**src/rtl/spi_adc_responder_if.sv**
```systemverilog
// Signal bundle between an SPI master (plus sample source) and spi_adc_responder.
interface spi_adc_responder_if #(
    parameter int unsigned DATA_W = 12
);
    logic              cs_n;
    logic              sck;
    logic              miso;
    logic              miso_oe;
    logic [DATA_W-1:0] sample_in;
    logic              sample_valid;
    logic              sample_ack;
    logic              stale;
    logic              busy;
    logic              frame_done;
    logic              aborted;

    modport master (
        output cs_n, sck, sample_in, sample_valid,
        input  miso, miso_oe, sample_ack, stale, busy, frame_done, aborted
    );

    modport slave (
        input  cs_n, sck, sample_in, sample_valid,
        output miso, miso_oe, sample_ack, stale, busy, frame_done, aborted
    );
endinterface

```
**src/rtl/spi_adc_responder.sv**
```systemverilog
// Serial ADC emulator: latches a sample on chip-select fall and shifts it out
// MSB-first in SPI mode 0 after LEAD_BITS zero bits. All outputs are registered.
module spi_adc_responder #(
    parameter int unsigned DATA_W    = 12,
    parameter int unsigned LEAD_BITS = 3
) (
    input logic                clk,
    input logic                reset,
    spi_adc_responder_if.slave bus
);
    localparam int unsigned FRAME_LEN = LEAD_BITS + DATA_W;
    localparam int unsigned K_W       = (FRAME_LEN > 1) ? $clog2(FRAME_LEN) : 1;

    typedef enum logic [1:0] {StIdle, StShift, StDone} state_t;

    logic cs_meta, cs_sync, cs_prev;
    logic sck_meta, sck_sync, sck_prev;
    logic cs_fall, cs_rise, sck_fall;

    state_t            state_q;
    logic [K_W-1:0]    k_q;
    logic [DATA_W-1:0] shreg_q;
    logic [DATA_W-1:0] last_sample_q;
    logic              miso_q, miso_oe_q, busy_q, stale_q;
    logic              ack_q, done_q, aborted_q;

    // Bring cs_n and sck into the clk domain; the third flop gives edge detection.
    always_ff @(posedge clk) begin
        if (reset) begin
            cs_meta  <= 1'b1;
            cs_sync  <= 1'b1;
            cs_prev  <= 1'b1;
            sck_meta <= 1'b0;
            sck_sync <= 1'b0;
            sck_prev <= 1'b0;
        end else begin
            cs_meta  <= bus.cs_n;
            cs_sync  <= cs_meta;
            cs_prev  <= cs_sync;
            sck_meta <= bus.sck;
            sck_sync <= sck_meta;
            sck_prev <= sck_sync;
        end
    end

    assign cs_fall  = cs_prev & ~cs_sync;
    assign cs_rise  = ~cs_prev & cs_sync;
    assign sck_fall = sck_prev & ~sck_sync;

    // Frame bit idx: zero during the lead-in, then the word MSB-first.
    function automatic logic frame_bit(input logic [DATA_W-1:0] data, input logic [K_W-1:0] idx);
        logic [DATA_W-1:0] shifted;
        if (32'(idx) < LEAD_BITS) begin
            return 1'b0;
        end
        shifted = data << (32'(idx) - LEAD_BITS);
        return shifted[DATA_W-1];
    endfunction

    // Frame state machine with registered outputs; cs edges take priority over sck.
    always_ff @(posedge clk) begin
        if (reset) begin
            state_q       <= StIdle;
            k_q           <= '0;
            shreg_q       <= '0;
            last_sample_q <= '0;
            miso_q        <= 1'b0;
            miso_oe_q     <= 1'b0;
            busy_q        <= 1'b0;
            stale_q       <= 1'b0;
            ack_q         <= 1'b0;
            done_q        <= 1'b0;
            aborted_q     <= 1'b0;
        end else begin
            ack_q     <= 1'b0;
            done_q    <= 1'b0;
            aborted_q <= 1'b0;
            unique case (state_q)
                StIdle: begin
                    if (cs_fall) begin
                        state_q   <= StShift;
                        k_q       <= '0;
                        busy_q    <= 1'b1;
                        miso_oe_q <= 1'b1;
                        if (bus.sample_valid) begin
                            shreg_q       <= bus.sample_in;
                            last_sample_q <= bus.sample_in;
                            ack_q         <= 1'b1;
                            stale_q       <= 1'b0;
                            miso_q        <= frame_bit(bus.sample_in, '0);
                        end else begin
                            // No fresh sample: repeat the previous one and flag it.
                            shreg_q <= last_sample_q;
                            stale_q <= 1'b1;
                            miso_q  <= frame_bit(last_sample_q, '0);
                        end
                    end
                end
                StShift: begin
                    if (cs_rise) begin
                        state_q   <= StIdle;
                        aborted_q <= 1'b1;
                        miso_oe_q <= 1'b0;
                        busy_q    <= 1'b0;
                        miso_q    <= 1'b0;
                    end else if (sck_fall) begin
                        if (k_q == K_W'(FRAME_LEN - 1)) begin
                            state_q <= StDone;
                            done_q  <= 1'b1;
                            miso_q  <= 1'b0;
                        end else begin
                            k_q    <= k_q + K_W'(1);
                            miso_q <= frame_bit(shreg_q, k_q + K_W'(1));
                        end
                    end
                end
                StDone: begin
                    if (cs_rise) begin
                        state_q   <= StIdle;
                        miso_oe_q <= 1'b0;
                        busy_q    <= 1'b0;
                        miso_q    <= 1'b0;
                    end
                end
                default: state_q <= StIdle;
            endcase
        end
    end

    assign bus.miso       = miso_q;
    assign bus.miso_oe    = miso_oe_q;
    assign bus.busy       = busy_q;
    assign bus.stale      = stale_q;
    assign bus.sample_ack = ack_q;
    assign bus.frame_done = done_q;
    assign bus.aborted    = aborted_q;
endmodule

```
**src/flat_wrapper.sv**
```systemverilog
// flat-port wrapper written by rule: the top's interface ports become plain ports
module spi_adc_responder_flat 
#(
    parameter int unsigned DATA_W    = 12,
    parameter int unsigned LEAD_BITS = 3
)
  (clk, reset, bus_cs_n, bus_sck, bus_sample_in, bus_sample_valid, bus_miso, bus_miso_oe, bus_sample_ack, bus_stale, bus_busy, bus_frame_done, bus_aborted);
  spi_adc_responder_if #(.DATA_W(DATA_W)) bus_i ();
  input logic clk;
  input logic reset;
  input wire logic [$bits(bus_i.cs_n)-1:0] bus_cs_n;
  input wire logic [$bits(bus_i.sck)-1:0] bus_sck;
  input wire logic [$bits(bus_i.sample_in)-1:0] bus_sample_in;
  input wire logic [$bits(bus_i.sample_valid)-1:0] bus_sample_valid;
  output wire logic [$bits(bus_i.miso)-1:0] bus_miso;
  output wire logic [$bits(bus_i.miso_oe)-1:0] bus_miso_oe;
  output wire logic [$bits(bus_i.sample_ack)-1:0] bus_sample_ack;
  output wire logic [$bits(bus_i.stale)-1:0] bus_stale;
  output wire logic [$bits(bus_i.busy)-1:0] bus_busy;
  output wire logic [$bits(bus_i.frame_done)-1:0] bus_frame_done;
  output wire logic [$bits(bus_i.aborted)-1:0] bus_aborted;
  assign bus_i.cs_n = bus_cs_n;
  assign bus_i.sck = bus_sck;
  assign bus_i.sample_in = bus_sample_in;
  assign bus_i.sample_valid = bus_sample_valid;
  assign bus_miso = bus_i.miso;
  assign bus_miso_oe = bus_i.miso_oe;
  assign bus_sample_ack = bus_i.sample_ack;
  assign bus_stale = bus_i.stale;
  assign bus_busy = bus_i.busy;
  assign bus_frame_done = bus_i.frame_done;
  assign bus_aborted = bus_i.aborted;
  spi_adc_responder #(.DATA_W(DATA_W), .LEAD_BITS(LEAD_BITS)) u_core (.clk(clk), .reset(reset), .bus(bus_i));
endmodule
```
**config.mk**
```make
export PLATFORM = ihp-sg13g2
export DESIGN_NAME = spi_adc_responder_flat
export DESIGN_NICKNAME = d
export VERILOG_FILES = /design/src/rtl/spi_adc_responder_if.sv /design/src/rtl/spi_adc_responder.sv /design/src/flat_wrapper.sv
export SDC_FILE = /design/constraint.sdc
export NUM_CORES = 1
export LEC_CHECK = 0
export BUFFER_PORTS_ARGS = -buffer_cell sg13g2_buf_2
export CELL_PAD_IN_SITES_DETAIL_PLACEMENT = 0
export CELL_PAD_IN_SITES_GLOBAL_PLACEMENT = 1
export CORE_MARGIN = 18
export CORE_UTILIZATION = 45
export DETAILED_ROUTE_END_ITERATION = 16
export PLACE_DENSITY_LB_ADDON = 0.25
export SLEW_MARGIN = 20
export SYNTH_ARGS = -nofsm -noshare
export SYNTH_HDL_FRONTEND = slang
export SYNTH_SLANG_ARGS = --single-unit
```
**constraint.sdc**
```tcl
create_clock -name clk -period 1.28 [get_ports clk]
set_input_delay 0.256 -clock clk [delete_from_list [all_inputs] [get_ports clk]]
set_output_delay 0.256 -clock clk [all_outputs]
set_load 0.01 [all_outputs]
```
==> results by group, run 1 <==
Hold path
  – Type of the worst min-delay path: input pin to flop

Floorplan
  – # rows: 19
  – Die span in x: roughly 110 um
  – Core Region: around 5400 sq um
  – Die height: 112 um
  – Io pins: 24
  – DIE AREA: around 13000 sq um
  – # Taps: 0
  – Initial Utilization: 0.483

Finish
  – Storage cell area: approximately 1500 sq um
  – Share of cells above drive strength 1: 0.192
  – Area of the multi-input gates: about 1000 sq um
  – Final nets: ~230
  – Diode count: 0
  – P&R area growth vs syn: 19.9%
  – Number of filler cells placed in the layout: about 300

Clock network
  – Post-CTS Setup Bufs: 0
  – CTS Hold Bufs: 0
  – Clock Sink Count: 30
  – H-tree Lvls: 3
  – Post-CTS Resized: 0
  – Clk buf depth: 2
  – CTS tree: built
  – Reg clk slew, reported paths: ~40 ps
  – Clock Latency Late Sink: around 220 ps
  – Total CTS buffers: 9
  – Root buffer cell: buf_4

Synth
  – Flops & latches, synth: 30
  – Synth area leader: dfrbpq_1
  – Area contributors post-synth: dfrbpq_1 56%, a22oi_1 5.8%, inv_1 3.1%
  – Mean post-synth cell area: 18.0 sq um
  – Area of the mapped netlist: 2630 sq um
  – Share of the synthesized area in the top cell type: 0.558
  – Count leader, synth: dfrbpq_1
  – Syn Inst Count: approximately 150
  – Yosys warnings: 1
  – Register area share after synthesis: 0.558
  – Synth unique cells: 32
  – Primary flip-flop cell chosen by synthesis mapping: dfrbpq_1
  – Most frequent cells after synthesis: 30 x dfrbpq_1, 15 x inv_1, 14 x a22oi_1

STA
  – Setup total negative slack: 0 ps
  – Final-report hold violation count: 0
  – Post-layout min period: around 1100 ps
  – # setup viols final: 0
  – Pin slew with the least headroom to its limit: between 200 and 250 ps
  – Max-fanout violation count: 0
  – Setup ws final: around 130 ps
  – Worst slew margin: 0.909
  – Clock Skews: 3.48 ps
  – Fmax: around 870 MHz
  – Max-slew violation count: 0
  – RSZ-0062 raised after global routing: false
  – Period Utilization, post-route: 0.895

Flow run
  – Max-Cap Viols: 0

Detailed routing
  – WL/cell: between 20 and 25 um
  – Starting DRT DRC Count: 95
  – Vias: between 1k and 1.5k
  – Post-route ant nets: 0
  – Post-Route WL: 4.26 mm
  – DRC viols: 0
  – Drt first pass iters: 4
  – Vias per cell: about 5.6

Critical path
  – Data required, critical path: ~1400 ps
  – Data arrival time of the critical path: 1250 ps
  – Crit Path Max Fanout: 8
  – Crit Path Category: flop to flop
  – Startpoint types: flop
  – CP Capture Type: flop

Power
  – Lkg Pwr: between 150 and 200 nW
  – P per Cell Area: just under 600 nW/um^2
  – Worst vdd ir: ~5.5 mV

Run status
  – Status: finished clean

Global route
  – Antenna violations before repair: 0
  – Vias in the first global route: about 1.2k
  – Largest net degree at the start of global routing: 9
  – Total gr overflow: 0
  – Global-route usage over all layers: 0.0535
  – Global-route wire length before repair: around 7.1 mm

Placement
  – Post-detail-place hpwl: approximately 3.2 mm
  – PortBufs: 23
  – GPL Wtd Cong: 0.491
  – Pre-CTS WS: between 150 and 200 ps
## where the power goes
part / switching (mW) / internal, mW / total, mW
clock: 0.224 / 0.261 / 0.486
combinational: 0.0465 / 0.0384 / 0.0849
sequential: 0.00974 / 1.28 / 1.29
## path summary, 6_finish.rpt
check                           cells after the start             from  slack [ps]                end
worst max register to register                      6   u_core.cs_prev         130  u_core.shreg_q[0]
worst min register to register                      1  u_core.sck_meta         260    u_core.sck_sync
worst min-delay path                                2          bus_sck         190    u_core.sck_meta
worst max-delay path                                6   u_core.cs_prev         130  u_core.shreg_q[0]
## sequential cells by signal, summed over array words and instances, names as in the netlist
name                   count
u_core.bus.frame_done      1
u_core.sck_meta            1
u_core.sck_sync            1
u_core.cs_sync             1
u_core.k_q                 4
u_core.cs_prev             1
u_core.sck_prev            1
u_core.state_q             2
u_core.shreg_q            12
u_core.bus.busy            1
u_core.bus.sample_ack      1
u_core.cs_meta             1
u_core.bus.miso            1
u_core.bus.stale           1
u_core.bus.aborted         1
## worst max-delay path, cell delays in order (launching register included)
cell	delay, ps
dfrbpq_1	200
nor2b_2	160
and2_1	150
and3_2	200
buf_1	180
a22oi_1	100
inv_1	40
## per-stage QoR
step | total power, mW | hold slack (ps) | std cells | instance area [sq um] | utilization
after floorplan | 1.36 | 246 | 175 | 2840 | -
after global placement | 1.39 | 250 | 197 | 3020 | 0.554
after detailed placement | 1.39 | 257 | 197 | 3020 | 0.554
after CTS | 1.88 | 181 | 208 | 3160 | 0.580
after global routing | 1.94 | 166 | 208 | 3160 | 0.580
final | 1.86 | 188 | 208 | 3160 | 0.580
## final cells by class
type                            instances  area share
Multi-Input combinational cell         93       0.315
Clock buffer                            9      0.0414
Inverter                               15      0.0259
Sequential cell                        30       0.466
Tie cell                               30      0.0690
Timing Repair Buffer                   29      0.0799
Clock inverter                          2     0.00345
## routing by layer
metal | routed length, um | vias up | part of all wire | track usage
Metal1 | - | 621 | - | -
Metal2 | 2220 | 498 | 0.52 | 0.140
Metal3 | 1820 | 38 | 0.43 | 0.0808
Metal4 | 218 | 0 | 0.051 | 0.000762
Metal5 | 0 | - | 0 | 0
## cell usage in the layout, fill, tap and decap left out
master,synthesis,final
inv_1,15,17
nand2b_1,4,4
a21o_1,2,2
buf_1,2,6
or2_2,1,1
a21oi_2,1,1
and2_1,3,3
a21oi_1,5,5
nor2b_2,2,2
nor4_1,2,2
nand2_1,10,10
mux2_1,3,3
nand4_1,2,2
o21ai_1,9,9
dfrbpq_1,30,30
nor3_1,6,6
mux4_1,2,2
nor2_1,4,4
nor4_2,1,1
nand2b_2,1,1
nand3b_1,2,2
and3_2,1,1
nor2_2,1,1
or2_1,4,4
nand3_1,5,5
a22oi_1,14,14
xnor2_1,1,1
buf_4,1,9
buf_2,3,23
tiehi,1,30
nor2b_1,7,7
## cells by family after synthesis
group           Yosys count  share of synthesized area
flops                    30                      0.558
xor+xnor                  1                    0.00551
simple gates             56                      0.201
buf+inv                  22                     0.0613
compound gates           31                      0.121
mux                       5                     0.0496
other cells               1                    0.00276
No activity file was read; power rests on OpenSTA's default activity.
==> run 2: changes to the inputs <==
--- a/config.mk
+++ b/config.mk
@@ -10,7 +10,9 @@
 export CELL_PAD_IN_SITES_GLOBAL_PLACEMENT = 1
 export CORE_MARGIN = 18
 export CORE_UTILIZATION = 45
+export CTS_BUF_LIST = sg13g2_buf_16
 export DETAILED_ROUTE_END_ITERATION = 16
+export GPL_ROUTABILITY_DRIVEN = 0
 export PLACE_DENSITY_LB_ADDON = 0.25
 export SLEW_MARGIN = 20
 export SYNTH_ARGS = -nofsm -noshare
==> results by group, run 2 (same netlist as run 1, synthesis figures left out) <==
Run status
  – Status: finished clean

Clock network
  – CTS tree: built
  – Reg clk slew, reported paths: approximately 20 ps
  – H-tree Lvls: 3
  – Post-CTS Resized: 0
  – Post-CTS Setup Bufs: 0
  – Total CTS buffers: 9
  – Root buffer cell: buf_16
  – Clock Latency Late Sink: about 160 ps
  – Clk buf depth: 2
  – CTS Hold Bufs: 0
  – Clock Sink Count: 30

Finish
  – P&R area growth vs syn: 30.5%
  – Diode count: 0
  – Fin area: approximately 3400 sq um
  – Max FFs per register: 12
  – Commonest non-fill, non-tap cells in the layout: 30 x dfrbpq_1, 30 x tiehi, 23 x buf_2
  – Share of cells above drive strength 1: 0.192
  – Finished Layout Cells: about 210
  – Largest reg by FF count: u_core.shreg_q
  – Final nets: between 200 and 250
  – Top Registers: u_core.shreg_q x12, u_core.k_q x4, u_core.state_q x2

Power
  – Lkg Pwr: 148 nW
  – Worst vdd ir: about 5.6 mV
  – P per Cell Area: around 800 nW/um^2

Detailed routing
  – Vias per cell: between 5 and 6
  – WL/cell: between 20 and 25 um
  – Starting DRT DRC Count: 75
  – Post-route ant nets: 0
  – DRC viols: 0
  – WL Metal3: ~1.8 mm
  – Drt first pass iters: 4
  – Post-Route WL: between 4 and 5 mm
  – Routed length on Metal2: 2.43 mm
  – Vias: about 1.1k
  – DR WL Metal4: approximately 100 um

Floorplan
  – Io pins: 24
  – # rows: 19
  – DIE AREA: roughly 13000 sq um
  – Die span in x: around 110 um
  – Die height: approximately 110 um
  – # Taps: 0
  – Core Region: 5450 sq um
  – Initial Utilization: 0.483

Critical path
  – Reg-to-Reg End: u_core.shreg_q[0]
  – Worst-case reg-to-reg path depth: 6
  – CP Capture Type: flop
  – Data arrival time of the critical path: around 1200 ps
  – Crit Path Category: flop to flop
  – Internal reg-to-reg setup slack: between 100 and 150 ps
  – Worst r2r src: u_core.cs_prev
  – Crit Path Max Fanout: 8
  – Startpoint types: flop
  – Data required, critical path: roughly 1300 ps

Placement
  – PortBufs: 23
  – Placed insts: just under 200
  – Post-detail-place hpwl: between 3 and 4 mm
  – Placed inst area: 3020 sq um

Global route
  – Antenna violations before repair: 0
  – Largest net degree at the start of global routing: 9
  – Global-route usage over all layers: 0.0542
  – Vias in the first global route: around 1.2k
  – Global-route wire length before repair: 7.19 mm
  – Total gr overflow: 0

Hold path
  – Hold path depth: 2
  – Hold EP: u_core.sck_meta
  – Type of the worst min-delay path: input pin to flop
  – Min-delay src: bus_sck

STA
  – Period Utilization, post-route: 0.891
  – Setup total negative slack: 0 ps
  – Post-layout min period: approximately 1100 ps
  – Clock Skews: roughly 2.8 ps
  – Final-report hold violation count: 0
  – Pin slew with the least headroom to its limit: approximately 220 ps
  – # setup viols final: 0
  – Max-slew violation count: 0
  – Worst slew margin: 0.911
  – Max-fanout violation count: 0
  – Fmax: about 880 MHz
  – RSZ-0062 raised after global routing: false

Flow run
  – Max-Cap Viols: 0
run 2: worst max path at each step:
| stage | startpoint | to | slack [ps] |
|---|---|---|---|
| after global routing | u_core.state_q[0] | u_core.shreg_q[0] | 50 |
| after CTS | u_core.cs_prev | u_core.shreg_q[0] | 140 |
| after floorplan | u_core.state_q[0] | u_core.bus.miso | 320 |
| after global placement | u_core.state_q[0] | u_core.shreg_q[9] | 210 |
| final | u_core.cs_prev | u_core.shreg_q[0] | 140 |
| after detailed placement | u_core.cs_prev | u_core.shreg_q[0] | 170 |
run 2: worst max-delay path, cell delays in order, from the launching register on:
cell,delay (ps)
dfrbpq_1,190
nor2b_2,160
and2_1,150
and3_2,200
buf_1,180
a22oi_1,110
inv_1,40
run 2: layout make-up:
cell class / count / area (sq um)
timing repair buffer: 29 / 252
clock inverter: 2 / 10.9
multi-input combinational: 93 / 994
inverter: 15 / 81.6
fill: 278 / 2010
clock buffer: 9 / 408
tie: 30 / 218
sequential: 30 / 1470
run 2: power by group:
part           total, mW  internal [mW]  switching [mW]
Clock               1.37           1.02           0.345
Combinational     0.0856         0.0384          0.0472
Sequential          1.30           1.29         0.00970
Total               2.75           2.35           0.402
run 2: metrics by stage:
stage	total power [mW]	utilization	worst slack (ps)	hold WS, ps
after floorplan	1.36	-	318	246
after global placement	1.39	0.554	207	250
after detailed placement	1.39	0.554	171	257
after CTS	2.77	0.631	141	245
after global routing	2.83	0.631	48.2	247
final	2.75	0.631	140	251
run 2: layer usage:
layer	vias to the layer above	global-route usage	part of all wire
Metal5	-	0	0
Metal4	0	0	0.023
Metal3	24	0.0834	0.42
Metal2	504	0.140	0.55
Metal1	621	-	-
==> run 3: changes to the inputs <==
--- a/config.mk
+++ b/config.mk
@@ -9,8 +9,8 @@
 export CELL_PAD_IN_SITES_DETAIL_PLACEMENT = 0
 export CELL_PAD_IN_SITES_GLOBAL_PLACEMENT = 1
 export CORE_MARGIN = 18
-export CORE_UTILIZATION = 45
-export CTS_BUF_LIST = sg13g2_buf_16
+export CORE_UTILIZATION = 46
+export CTS_BUF_LIST = sg13g2_buf_8
 export DETAILED_ROUTE_END_ITERATION = 16
 export GPL_ROUTABILITY_DRIVEN = 0
 export PLACE_DENSITY_LB_ADDON = 0.25
==> results by group, run 3 (same netlist as run 1, synthesis figures left out) <==
Critical path
  – Largest stage delay, worst path: approximately 250 ps
  – CP Capture Type: flop
  – Slowest-stage cell, CP: dfrbpq_1
  – Buf/Inv on CP: 0
  – Crit Path Max Fanout: 7
  – Critical path cell sequence: nand2b_1 -> nor4_2 -> nand2_1 -> o21ai_1 -> a21o_1
  – Startpoint types: flop
  – Crit Path Category: flop to flop
  – Crit-path leading delay family: simple AND/OR/NAND/NOR gates
  – Data arrival time of the critical path: between 1000 and 1500 ps
  – Data required, critical path: between 1000 and 1500 ps

Detailed routing
  – Post-route ant nets: 0
  – Starting DRT DRC Count: 63
  – DRC viols: 0
  – Drt first pass iters: 4
  – Vias per cell: 5.44
  – WL/cell: about 20 um
  – Post-Route WL: between 4 and 5 mm
  – Vias: 1137

Floorplan
  – Io pins: 24
  – Initial Utilization: 0.486
  – Die span in x: ~110 um
  – Die height: ~110 um
  – DIE AREA: between 10000 and 15000 sq um
  – # Taps: 0
  – Core Region: 5410 sq um
  – # rows: 19

Power
  – Worst vdd ir: around 4.3 mV
  – Switching power: about 310 uW
  – Sequential power share: 0.602
  – Combinational share of power: 0.040
  – Total power draw: ~2.2 mW
  – Switching fraction of total power: 0.144
  – Lkg Pwr: around 150 nW
  – Pint: ~1.8 mW
  – Clock power frac: 0.358
  – P per Cell Area: ~660 nW/um^2

Global route
  – Antenna violations before repair: 0
  – Vias in the first global route: 1189
  – Largest net degree at the start of global routing: 9
  – Global-route wire length before repair: about 7.3 mm
  – Global-route usage over all layers: 0.0537
  – Total gr overflow: 0

STA
  – Clock Skews: approximately 1.6 ps
  – RSZ-0062 raised after global routing: false
  – Worst slew margin: 0.916
  – Period Utilization, post-route: 0.858
  – Setup total negative slack: 0 ps
  – Pin slew with the least headroom to its limit: 212 ps
  – Final-report hold violation count: 0
  – Fmax: between 900 and 1000 MHz
  – Setup ws final: around 180 ps
  – # setup viols final: 0
  – Max-fanout violation count: 0
  – Max-slew violation count: 0
  – Post-layout min period: ~1100 ps
  – Hold slack: 246 ps

Placement
  – Placed insts: 198
  – Pre-CTS WS: 191 ps
  – Post-detail-place hpwl: about 3.4 mm
  – Placed inst area: 3020 sq um
  – PortBufs: 23

Flow run
  – Max-Cap Viols: 0

Clock network
  – CTS tree: built
  – Clock Sink Count: 30
  – Reg clk slew, reported paths: 20 ps
  – Post-CTS Resized: 0
  – H-tree Lvls: 3
  – Clk buf depth: 2
  – Clock Latency Late Sink: approximately 170 ps
  – CTS Hold Bufs: 0
  – Root buffer cell: buf_8
  – Post-CTS Setup Bufs: 0
  – Total CTS buffers: 9

Finish
  – Area of the multi-input gates: ~1000 sq um
  – Fin area: around 3200 sq um
  – Final nets: about 230
  – Top Registers: u_core.shreg_q x12, u_core.k_q x4, u_core.state_q x2
  – Commonest non-fill, non-tap cells in the layout: 30 x dfrbpq_1, 30 x tiehi, 24 x buf_2
  – Diode count: 0
  – Number of filler cells placed in the layout: 296
  – P&R area growth vs syn: 23.4%
  – Largest reg by FF count: u_core.shreg_q
  – Finished Layout Cells: 209
  – Share of cells above drive strength 1: 0.196
  – Fin util: 0.600
  – Max FFs per register: 12
  – Storage cell area: approximately 1500 sq um

Run status
  – Status: finished clean

Hold path
  – Type of the worst min-delay path: input pin to flop
==> run 3: cell count changes in the layout (fill, tap and decap cells not counted) <==
cell    change
buf_8       +9
buf_2       +1
buf_16      -9
==> run 3: final timing paths <==
path / from / end / slack [ps] / depth (start not counted)
worst max register to register: u_core.state_q[0] / u_core.k_q[2] / 180 / 5
worst min register to register: u_core.sck_meta / u_core.sck_sync / 260 / 1
worst max-delay path: u_core.state_q[0] / u_core.k_q[2] / 180 / 5
worst min-delay path: bus_sck / u_core.sck_meta / 250 / 2
==> run 3: final cells by class <==
cell class / count / share of cell area
sequential: 30 / 0.453
multi-input combinational: 93 / 0.306
timing repair buffer: 30 / 0.0804
tie: 30 / 0.0670
clock buffer: 9 / 0.0654
inverter: 15 / 0.0251
clock inverter: 2 / 0.00335
==> run 3: metal layers <==
layer   up-vias  wire [um]  share of wire  global-route usage
Metal1      629          -              -                   -
Metal2      492       2350           0.55               0.138
Metal3       16       1870           0.44              0.0835
Metal4        0         42         0.0098                   0
Metal5        -          0              0                   0
==> run 3: worst register-to-register path: cells and delay by family (launching register included) <==
family	cells	stage delay, ps
AO/OA/AOI/OAI	2	210
flip-flops	1	250
AND/OR/NAND/NOR	3	520
==> run 3: power groups by stage <==
stage / Combinational [mW] / Sequential [mW] / Clock, mW
CTS: 0.0839 / 1.30 / 0.788
finish: 0.0854 / 1.30 / 0.773
floorplan: 0.0514 / 1.31 / 0
detailed placement: 0.0836 / 1.31 / 0
global route: 0.0965 / 1.30 / 0.831
global placement: 0.0823 / 1.31 / 0
